--- config.mk ---
export PLATFORM = asap7
export DESIGN_NAME = seg_scan_ctrl
export DESIGN_NICKNAME = d
export VERILOG_FILES = /design/src/rtl/seg_pkg.sv /design/src/rtl/segment.sv /design/src/rtl/seg_scan_ctrl.sv
export SDC_FILE = /design/constraint.sdc
export NUM_CORES = 1
export LEC_CHECK = 0
export BUFFER_PORTS_ARGS = -buffer_cell BUFx2_ASAP7_75t_R
export CORE_MARGIN = 0.5
export CORE_UTILIZATION = 30
export CORNER = TC
export CTS_CLUSTER_DIAMETER = 40
export DETAILED_ROUTE_END_ITERATION = 8
export PLACE_DENSITY = 0.47
export SKIP_CTS_REPAIR_TIMING = 1
export SLEW_MARGIN = 20
export SYNTH_ARGS = -nofsm -noshare
export SYNTH_HDL_FRONTEND = slang
export SYNTH_SLANG_ARGS = --single-unit
--- constraint.sdc ---
# times in ps, capacitances in fF
create_clock -name clk -period 365 [get_ports clk]
set_clock_uncertainty 10 [all_clocks]
set_input_delay 73 -clock clk [delete_from_list [all_inputs] [get_ports clk]]
set_output_delay 73 -clock clk [all_outputs]
set_load 2 [all_outputs]
--- src/rtl/seg_pkg.sv ---
// Shared constants and state type for the 4-digit 7-segment scan controller.
package seg_pkg;

    localparam int         NUM_DIGITS = 4;
    localparam logic [6:0] SEG_OFF    = 7'b1111111;
    localparam logic [3:0] AN_OFF     = 4'b1111;

    typedef enum logic [1:0] {
        IDLE,
        BLANK,
        DRIVE
    } state_t;

endpackage

--- src/rtl/segment.sv ---
// BCD-to-7-segment decoder, active-low segments {g,f,e,d,c,b,a}.
module segment
    import seg_pkg::*;
(
    input  logic [3:0] num,
    output logic [6:0] seg
);

    always_comb begin
        seg = SEG_OFF;
        case (num)
            4'd0:    seg = 7'b1000000;
            4'd1:    seg = 7'b1111001;
            4'd2:    seg = 7'b0100100;
            4'd3:    seg = 7'b0110000;
            4'd4:    seg = 7'b0011001;
            4'd5:    seg = 7'b0010010;
            4'd6:    seg = 7'b0000010;
            4'd7:    seg = 7'b1111000;
            4'd8:    seg = 7'b0000000;
            4'd9:    seg = 7'b0010000;
            default: seg = SEG_OFF;
        endcase
    end

endmodule

--- src/rtl/seg_scan_ctrl.sv ---
// Multiplexed 4-digit common-anode display scanner with per-slot blanking and
// frame-synchronous double buffering. Optional macro: LEADING_ZERO_BLANK_EN.
module seg_scan_ctrl
    import seg_pkg::*;
#(
    parameter int DIGIT_CYCLES = 100000,
    parameter int BLANK_CYCLES = 1000
)
(
    input  logic        clk,
    input  logic        rst_n,
    input  logic        enable,
    input  logic        load,
    input  logic [15:0] value_in,
    output logic [3:0]  an,
    output logic [6:0]  seg,
    output logic        frame_start,
    output logic        pending
);

    localparam int            CW         = (DIGIT_CYCLES > 1) ? $clog2(DIGIT_CYCLES) : 1;
    localparam logic [CW-1:0] BLANK_LAST = CW'(BLANK_CYCLES - 1);
    localparam logic [CW-1:0] SLOT_LAST  = CW'(DIGIT_CYCLES - 1);

    state_t        state, state_next;
    logic [CW-1:0] cnt, cnt_next;
    logic [1:0]    idx, idx_next;
    logic          boundary;
    logic [15:0]   shadow, active;
    logic [3:0]    nibble;
    logic [6:0]    dec_seg;
    logic          digit_off;
    logic [3:0]    an_next;
    logic [6:0]    seg_next;
    logic          fs_next;

    segment u_segment (
        .num (nibble),
        .seg (dec_seg)
    );

    always_comb begin
        state_next = state;
        cnt_next   = cnt;
        idx_next   = idx;
        boundary   = 1'b0;
        if (!enable) begin
            state_next = IDLE;
            cnt_next   = '0;
            idx_next   = '0;
        end else begin
            case (state)
                IDLE: begin
                    state_next = BLANK;
                    cnt_next   = '0;
                    idx_next   = '0;
                    boundary   = 1'b1;
                end
                BLANK: begin
                    cnt_next = cnt + CW'(1);
                    if (cnt == BLANK_LAST) state_next = DRIVE;
                end
                DRIVE: begin
                    if (cnt == SLOT_LAST) begin
                        cnt_next   = '0;
                        idx_next   = idx + 2'd1;
                        state_next = BLANK;
                        boundary   = (idx == 2'd3);
                    end else begin
                        cnt_next = cnt + CW'(1);
                    end
                end
                default: state_next = IDLE;
            endcase
        end
    end

    // Invalid nibbles and (optionally) leading zeros override the decoder.
    always_comb begin
        nibble    = active[{idx, 2'b00} +: 4];
        digit_off = (nibble > 4'd9);
`ifdef LEADING_ZERO_BLANK_EN
        case (idx)
            2'd3:    digit_off = digit_off | (active[15:12] == 4'h0);
            2'd2:    digit_off = digit_off | (active[15:8] == 8'h00);
            2'd1:    digit_off = digit_off | (active[15:4] == 12'h000);
            default: digit_off = digit_off;
        endcase
`endif
        an_next  = AN_OFF;
        seg_next = SEG_OFF;
        fs_next  = (state == BLANK) && (idx == 2'd0) && (cnt == '0);
        if (state == DRIVE) begin
            an_next  = ~(4'b0001 << idx);
            seg_next = digit_off ? SEG_OFF : dec_seg;
        end
    end

    always_ff @(posedge clk or negedge rst_n) begin
        if (!rst_n) begin
            state       <= IDLE;
            cnt         <= '0;
            idx         <= '0;
            shadow      <= '0;
            active      <= '0;
            pending     <= 1'b0;
            an          <= AN_OFF;
            seg         <= SEG_OFF;
            frame_start <= 1'b0;
        end else begin
            state       <= state_next;
            cnt         <= cnt_next;
            idx         <= idx_next;
            an          <= an_next;
            seg         <= seg_next;
            frame_start <= fs_next;
            if (boundary && pending) active <= shadow;
            // A load on the boundary cycle wins over the boundary's clear.
            if (load) begin
                shadow  <= value_in;
                pending <= 1'b1;
            end else if (boundary) begin
                pending <= 1'b0;
            end
        end
    end

endmodule

==> results of run 1 <==
## worst max-delay path by stage
stage | end | slack (ps) | depth (start not counted)
3_5_place_dp | cnt[8] | 38 | 5
5_1_grt | cnt[8] | 24 | 5
4_1_cts | cnt[8] | 33 | 5
6_report | cnt[8] | 32 | 5
2_1_floorplan | cnt[15] | 52 | 5
3_3_place_gp | cnt[8] | 43 | 5
## cell usage in the layout, fill, tap and decap left out, types with 12 or more instances in the layout
cell,synthesis,layout
AND3x1,12,12
AO21x1,29,29
AOI21x1,16,16
BUFx2,10,33
DFFASRHQNx1,66,66
INVx1,22,22
NAND2x1,16,16
NOR2x1,21,21
OA21x2,21,21
OR3x1,14,14
TIEHIx1,1,66
## metal layers
layer | routed length (um) | GRT usage, % | vias to the layer above | part of all wire [%]
M7 | 0 | 0 | - | 0
M6 | 0 | 0 | 0 | 0
M5 | 30 | 2.82 | 0 | 3.3
M4 | 51 | 1.68 | 23 | 5.7
M3 | 406 | 10.6 | 124 | 45
M2 | 412 | 15.3 | 1788 | 46
M1 | - | - | 1247 | -
## registers in the layout, summed over array words and instances, names as in the netlist
name and count:
idx 2, cnt 17, pending 1, shadow 16
an 4, seg 7, state 2, frame_start 1
active 16
## critical path, delay by kind of cell, from the launching register on
kind / cells / cell delay (ps)
compound gates: 1 / 55
xor+xnor: 1 / 41
flops: 1 / 93
simple gates: 3 / 115
## cell families (layout without fill, tap and decap cells)
kind of cell,count (synthesis),count (layout)
other,1,66
buffers and inverters,40,78
AO/OA/AOI/OAI,100,100
AND/OR/NAND/NOR,106,106
flip-flops,66,66
XOR/XNOR,5,5
## power by group through the flow
| stage | combinational (mW) | sequential [mW] | clock (mW) |
|---|---|---|---|
| after floorplan | 0.0702 | 0.195 | 0 |
| after global placement | 0.0826 | 0.198 | 0 |
| after detailed placement | 0.0829 | 0.198 | 0 |
| after CTS | 0.0831 | 0.193 | 0.166 |
| after global routing | 0.0882 | 0.194 | 0.175 |
| final | 0.0827 | 0.193 | 0.162 |
## stage by stage
stage	total power, mW	cell area (um2)
final	0.437	59.3
after global routing	0.457	59.3
after CTS	0.443	59.3
after detailed placement	0.281	57.4
after global placement	0.281	57.4
after floorplan	0.265	53.0
## layout make-up
cell class | instances | area, um2 | share of cell area, %
sequential | 66 | 25.0 | 42.2
multi-input combinational | 211 | 22.7 | 38.3
timing repair buffer | 40 | 3.15 | 5.31
tie | 66 | 2.89 | 4.87
tap | 94 | 2.74 | 4.63
clock buffer | 13 | 1.57 | 2.66
inverter | 22 | 0.962 | 1.62
clock inverter | 3 | 0.233 | 0.394
==> impl_results.md, run 1 <==
* Setup crit end kind: register
* Total CTS buffers at 9
* DRT Pass-1 Iters at 2
* Worst Path Max Fanout at 12
* Sw Share at 31.6%
* CTS root buffer: BUFx4
* Final net count at 436
* Syn Std Cell Area at 50.2 um2
* Clock sink total at 66
* All-Layer GR Usage at 6.16%
* Pwr Density at 7380 mW/mm2
* Slew @ Worst Pin at 145 ps
* Post-place setup slack at 38.4 ps
* Lkg Pwr at 39.3 nW
* Die area at 194 um2
* Peak VDD IR at 0.00166 V
* RSZ-0062 raised after global routing: no
* Seq/Total Area, Yosys at 49.8%
* Yosys reg bits at 66
* Ratio of cells with drive above 1 in the final layout at 27.8%
* Unique cell type count in the Yosys netlist at 34
* Total negative slack at 0 ps
* Post-Layout Cell Count at 515
* Count leader, synth: DFFASRHQNx1
* Post-route clock period utilization at 91.3%
* Yosys top cell area share at 49.8%
* Flop2flop setup slack at 32 ps
* Initial Utilization at 30.8%
* Wire per inst at 1.75 um
* Comb power frac at 18.9%
* Clock H-tree levels at 3
* Synth cell count leaders: 66 x DFFASRHQNx1, 29 x AO21x1, 22 x INVx1, 21 x NOR2x1, 21 x OA21x2
* Setup violators final at 0
* Fillers at 842
* Largest family of logic cells by synthesized area: compound AO/OA/AOI/OAI gates
* Layout area overhead at 18.0%
* Switch Pwr at 0.138 mW
* Reg power frac at 44.2%
* Worst-case reg-to-reg path depth at 5
* Area contributors post-synth: DFFASRHQNx1 50%, AO21x1 5.1%, OA21x2 4.3%
* Worst Setup SP: state[0]
* Final setup margin at 31.6 ps
* Largest net degree at the start of global routing at 67
* Compound-cell area share of the yosys netlist at 23.6%
* Top achievable clock speed at 3000 MHz
* CTS tree: built
* Min-delay worst type: input pin to register
* Routed WL at 900 um
* Adder-Cell Fraction of Synth Area at 0%
* Minimum clock period after layout at 333 ps
* Reg-to-reg startpoint: state[0]
* YS warnings at 1
* Placed Instances at 499
* HP Start: value_in[15]
* DR vias at 3182
* Buffers on Ports at 32
* Slowest stage delay, CP at 93 ps
* Vias/cell at 6.18
* Worst-Skew Late Latency at 63 ps
* DRT iter0 DRCs at 82
* Critical path launch point type: register
* Fraction of the mapped netlist area in simple logic gates at 20.0%
* Die height at 13.9 um
* Setup CP Type: register to register
* Cell Chain, Critical Path: NOR2x1 > AO21x1 > OR5x1 > XOR2x2 > AND2x4
* First-pass GRT wire length at 1.50 mm
* Total global routing overflow at 0
* Hpwl dp at 613 um
* Int Power at 0.299 mW
* Die width at 13.9 um
* Routability-driven placement congestion ratio at 0.499
* Fin. max-slew vios at 0
* Area leader, netlist: DFFASRHQNx1
* DRC viols at 0
* FF-to-FF End: cnt[8]
* Outcome: complete, no violations
* Syn Inst Count at 318
* ANT nets after route at 0
* Hold Crit Depth at 2
* I/O pins at 33
* Clk pwr share at 36.9%
* Hold Slack at 16.6 ps
* Mapped Avg Cell Area at 0.158 um2
* Utilization after layout at 36.3%
* Crit path required time at 400 ps
* Fin. Hold Viols at 0
* Slowest cell on the critical path: DFFASRHQNx1
* Relative slew slack at 54.6%
* Hold Path End: shadow[15]
* Core Area at 163 um2
* Worst EP arrival at 369 ps
* Diode count at 0
* Synthesized-area fraction occupied by xor and xnor cells at 1.60%
* Std-Cell Rows at 47
* Vias in the first global route at 3082
* Max cap viols at 0
* Ys flop type: DFFASRHQNx1
* CTS Buffer Depth at 2
* Asr flop ratio synth at 100%
* CTS clock-pin slew for the worst setup and hold paths at 22 ps
No activity file was read; power rests on OpenSTA's default activity.
==> inputs of run 2 (changes only) <==
CORE_ASPECT_RATIO = 0.6   (was default)
==> run 2 against run 1 <==
Against the previous run: fmax shrank 1.2%; non-clock buffer count grew 3; design area shrank 0.30%; sequential power is essentially flat; setup slack lost 3.9 ps; register-to-register slack lost 4 ps; worst hold slack lost 4.5 ps; routed wire length grew 8.0%; clock-buffer cell count shrank 4; final cell count shrank 3.7%; sequential share of layout area grew 0.13 points; global-route usage grew 0.20 points.
==> impl_results.md, run 2 (synthesis gave the netlist of run 1 again) <==
* Max cap viols at 0 (unchanged)
* Routability-driven placement congestion ratio at 0.552 (+11%)
* Post-route clock period utilization at 92.4% (+1.1 points)
* Top layer used by detailed routing: M5
* Slowest cell on the critical path: DFFASRHQNx1
* CTS root buffer: BUFx4
* Reg-to-reg startpoint: idx[0]
* DR vias at 3318 (+4.3%)
* Final net count at 439 (+0.69%)
* Relative slew slack at 54.2% (-0.45 points)
* Number of flip-flops in the largest register at 17 (unchanged)
* Die width at 17.7 um (+27%)
* WL M4 at 56 um (+9.8%)
* Wire per inst at 1.96 um (+12%)
* Min-delay worst type: input pin to register
* All-Layer GR Usage at 6.35% (+0.20 points)
* M3 wire len at 376 um (-7.4%)
* Hpwl dp at 697 um (+14%)
* Worst EP arrival at 377 ps (+8 ps)
* Worst-case reg-to-reg path depth at 5 (unchanged)
* Die area at 195 um2 (+0.43%)
* Pwr Density at 7290 mW/mm2 (-1.2%)
* Total negative slack at 0 ps (unchanged)
* Die height at 11.0 um (-21%)
* Top achievable clock speed at 2960 MHz (-1.2%)
* Vias in the first global route at 2963 (-3.9%)
* Ratio of cells with drive above 1 in the final layout at 28.3% (+0.51 points)
* Flop2flop setup slack at 28 ps (-4 ps)
* Hold Crit Depth at 2 (unchanged)
* Fin. Hold Viols at 0 (unchanged)
* M2 Wirelength at 524 um (+27%)
* Top Family by Delay on Critical Path: flip-flops
* DRT iter0 DRCs at 76 (-7.3%)
* FF-to-FF End: seg[3]
* Post-DP Area at 57.0 um2 (-0.76%)
* Top reg by flops: cnt
* Hold Path End: shadow[1]
* Core Area at 162 um2 (-0.88%)
* Largest net degree at the start of global routing at 40 (-40%)
* Std-Cell Rows at 36 (-23%)
* Clock H-tree levels at 3 (unchanged)
* Vias/cell at 6.69 (+8.3%)
* Diode count at 0 (unchanged)
* Slowest stage delay, CP at 87 ps (-6 ps)
* DRC viols at 0 (unchanged)
* Cell Chain, Critical Path: INVx1 > AOI211x1 > OR4x1 > OAI21x1 > AO221x1
* Setup violators final at 0 (unchanged)
* WP buf/inv at 1 (+1)
* Total CTS buffers at 9 (unchanged)
* Critical path launch point type: register
* Top Registers: cnt (17), active (16), shadow (16)
* I/O pins at 33 (unchanged)
* Total global routing overflow at 0 (unchanged)
* Routed WL at 972 um (+8.0%)
* HP Start: value_in[1]
* RSZ-0062 raised after global routing: no
* Worst Path Max Fanout at 14 (+2)
* Setup CP Type: register to register
* Initial Utilization at 31.1% (+0.27 points)
* Crit path required time at 405 ps (+4 ps)
* Most frequent cells in the layout: 66 x DFFASRHQNx1, 66 x TIEHIx1, 32 x BUFx2
* ANT nets after route at 0 (unchanged)
* Lkg Pwr at 39.4 nW (+0.15%)
* Peak VDD IR at 0.00232 V (+40%)
* CTS Buffer Depth at 2 (unchanged)
* Clock sink total at 66 (unchanged)
* Layout area overhead at 17.7%
* Outcome: complete, no violations
* Buffers on Ports at 32 (unchanged)
* DRT Pass-1 Iters at 4 (+2)
* Minimum clock period after layout at 337 ps (+3.94 ps)
* Fin. max-slew vios at 0 (unchanged)
* Post-route cell area at 59.1 um2 (-0.30%)
* Slew @ Worst Pin at 147 ps (+1.45 ps)
* CTS tree: built
* First-pass GRT wire length at 1.56 mm (+3.9%)
* CTS clock-pin slew for the worst setup and hold paths at 28 ps (+6 ps)
* Worst-Skew Late Latency at 66 ps (+3 ps)
* Setup crit end kind: register
## run 2: worst max-delay path by stage
| stage | start | end | slack, ps | depth (start not counted) |
|---|---|---|---|---|
| floorplan | cnt[8] | cnt[15] | 52 | 5 |
| global placement | cnt[5] | cnt[15] | 38 | 5 |
| detailed placement | idx[0] | seg[3] | 31 | 5 |
| CTS | cnt[5] | cnt[15] | 29 | 5 |
| global route | idx[0] | seg[3] | 15 | 5 |
| finish | idx[0] | seg[3] | 28 | 5 |
## run 2: metrics by stage
step | util [%] | cells | power, mW | setup slack, ps | hold WS [ps]
after floorplan | - | 383 | 0.265 | 52.0 | 36.3
after global placement | 35.3 | 480 | 0.282 | 37.8 | 49.6
after detailed placement | 35.3 | 480 | 0.283 | 30.9 | 49.4
after CTS | 36.5 | 496 | 0.435 | 28.8 | 10.3
after global routing | 36.5 | 496 | 0.448 | 15.0 | 7.82
final | 36.5 | 496 | 0.431 | 27.7 | 12.1
## run 2: where the power goes
part	total, mW	switching [mW]	internal (mW)
combinational	0.0842	0.0464	0.0377
clock	0.153	0.0964	0.0569
sequential	0.194	0.0146	0.179
## run 2: layout make-up
class                   instances  area (um2)
clock buffers                   9       0.919
clock inverters                 7        1.15
fillers                       807         103
inverters                      22       0.962
multi-input cells             211        22.7
flip-flops and latches         66        25.0
well taps                      72        2.10
tie cells                      66        2.89
repair buffers                 43        3.35
## run 2: worst reg2reg max path: stages, from the launching register on
cell and delay [ps]:
DFFASRHQNx1 87, INVx1 74, AOI211x1 42, OR4x1 63, OAI21x1 20, AO221x1 27
## run 2: routing by layer
layer,track usage [%],vias up
M1,-,1253
M2,18.6,1928
M3,9.22,117
M4,2.41,20
M5,1.43,0
M6,0,0
M7,0,-
==> inputs of run 3 (changes only) <==
CORE_ASPECT_RATIO = 1.4   (was 0.6)
==> run 3 against run 2 <==
Against the previous run: global-route usage is 0.43 points lower; clock power is 7% lower; design area is 0.72% higher; first-iteration DRC count is 20% lower; die area is 0.24% lower; sequential power hardly changed; routed wire length is 9.7% lower; via count is 3.4% lower; combinational power is 3.2% lower; sequential share of layout area is 0.30 points lower; critical endpoint is now cnt[15].
==> impl_results.md, run 3 (synthesis gave the netlist of run 1 again) <==
* Die height at 16.3 um (+48%)
* Routability-driven placement congestion ratio at 0.538 (-2.6%)
* Post-route clock period utilization at 91.0% (-1.4 points)
* Max cap viols at 0 (unchanged)
* Ratio of cells with drive above 1 in the final layout at 27.8% (-0.51 points)
* Outcome: complete, no violations
* Top achievable clock speed at 3010 MHz (+1.6%)
* Post-DP Area at 57.9 um2 (+1.6%)
* Top reg by flops: cnt
* Hpwl dp at 628 um (-9.9%)
* CTS clock-pin slew for the worst setup and hold paths at 24 ps (-5 ps)
* DR vias at 3204 (-3.4%)
* I/O pins at 33 (unchanged)
* Slew @ Worst Pin at 145 ps (-1.23 ps)
* Total CTS buffers at 9 (unchanged)
* Routed WL at 878 um (-9.7%)
* Pwr Density at 7020 mW/mm2 (-3.8%)
* Peak VDD IR at 0.00195 V (-16%)
* Layout area overhead at 18.5%
* Worst-Skew Late Latency at 63 ps (-3 ps)
* Clock H-tree levels at 3 (unchanged)
* Clock sink total at 66 (unchanged)
* DRT Pass-1 Iters at 4 (unchanged)
* Fin. max-slew vios at 0 (unchanged)
* CTS tree: built
* Total negative slack at 0 ps (unchanged)
* Critical path launch point type: register
* Worst Path Max Fanout at 5 (-9)
* ANT nets after route at 0 (unchanged)
* WL M4 at 38 um (-32%)
* First-pass GRT wire length at 1.46 mm (-6.3%)
* Fin. Hold Viols at 0 (unchanged)
* Setup violators final at 0 (unchanged)
* Die area at 195 um2 (-0.24%)
* Setup crit end kind: register
* RSZ-0062 raised after global routing: no
* Post-route cell area at 59.5 um2 (+0.72%)
* Initial Utilization at 30.6% (-0.46 points)
* Number of flip-flops in the largest register at 17 (unchanged)
* Setup CP Type: register to register
* M2 Wirelength at 355 um (-32%)
* Most frequent cells in the layout: 66 x DFFASRHQNx1, 66 x TIEHIx1, 32 x BUFx2
* Vias in the first global route at 3061 (+3.3%)
* Min-delay worst type: input pin to asynchronous set/reset pin
* Total global routing overflow at 0 (unchanged)
* Core Area at 164 um2 (+1.5%)
* DRT iter0 DRCs at 61 (-20%)
* M3 wire len at 463 um (+23%)
* Lkg Pwr at 38.9 nW (-1.2%)
* Relative slew slack at 54.6% (+0.38 points)
* Die width at 11.9 um (-33%)
* Crit path required time at 402 ps (-3 ps)
* Worst EP arrival at 369 ps (-8 ps)
* Final net count at 436 (-0.68%)
* Vias/cell at 6.01 (-10%)
* DRC viols at 0 (unchanged)
* All-Layer GR Usage at 5.92% (-0.43 points)
* Top Registers: cnt (17), active (16), shadow (16)
* Buffers on Ports at 32 (unchanged)
* Minimum clock period after layout at 332 ps (-5.27 ps)
* Diode count at 0 (unchanged)
* Std-Cell Rows at 56 (+56%)
* Wire per inst at 1.65 um (-16%)
* Largest net degree at the start of global routing at 46 (+15%)
* CTS Buffer Depth at 2 (unchanged)
* CTS root buffer: BUFx4
-- run 3: cell types whose count changed in the layout (fill, tap and decap cells not counted), sizes merged --
cell,delta
BUF,-2
CKINVDC,-2
INV,+1
-- run 3: worst max-delay path, cell delays in order (launching register included) --
cell and delay (ps):
DFFASRHQNx1 81, OR5x1 68, OR4x1 54, OR3x1 44
XOR2x2 40, AND2x4 18
-- run 3: layer usage --
metal,part of all wire (%),up-vias,GRT usage (%)
M6,0,0,0
M2,40,1835,13.4
M5,2.4,0,2.15
M4,4.3,18,1.33
M1,-,1247,-
M3,53,104,12.1
M7,0,-,0
-- run 3: final cells by class --
class / count / area [um2]
tie: 66 / 2.89
clock inverter: 6 / 0.496
multi-input combinational: 211 / 22.7
clock buffer: 10 / 1.09
timing repair buffer: 40 / 3.09
inverter: 22 / 0.962
fill: 856 / 105
tap: 112 / 3.27
sequential: 66 / 25.0
-- run 3: report_power, final --
group	switching, mW	internal, mW	total (mW)
clock network	0.0818	0.0609	0.143
logic	0.0445	0.0370	0.0815
registers	0.0143	0.179	0.193
total	0.141	0.277	0.418
-- run 3: stage by stage --
step	std cells	hold WS (ps)	setup slack [ps]	utilization (%)	total power, mW
2_1_floorplan	383	36.3	52.0	-	0.265
3_3_place_gp	517	49.4	42.0	35.3	0.280
3_5_place_dp	517	49.6	39.0	35.3	0.281
4_1_cts	533	13.7	35.3	36.3	0.424
5_1_grt	533	11.4	25.9	36.3	0.436
6_report	533	14.7	32.9	36.3	0.418
-- run 3: final timing paths --
check	from	to	slack (ps)	depth (start not counted)
max	cnt[8]	cnt[15]	33	5
min	rst_n	cnt[3]	15	1
max reg2reg	cnt[8]	cnt[15]	33	5
min reg2reg	shadow[3]	active[3]	45	1
max in group asynchronous	rst_n	active[12]	238	2
min in group clk	value_in[11]	shadow[11]	16	2
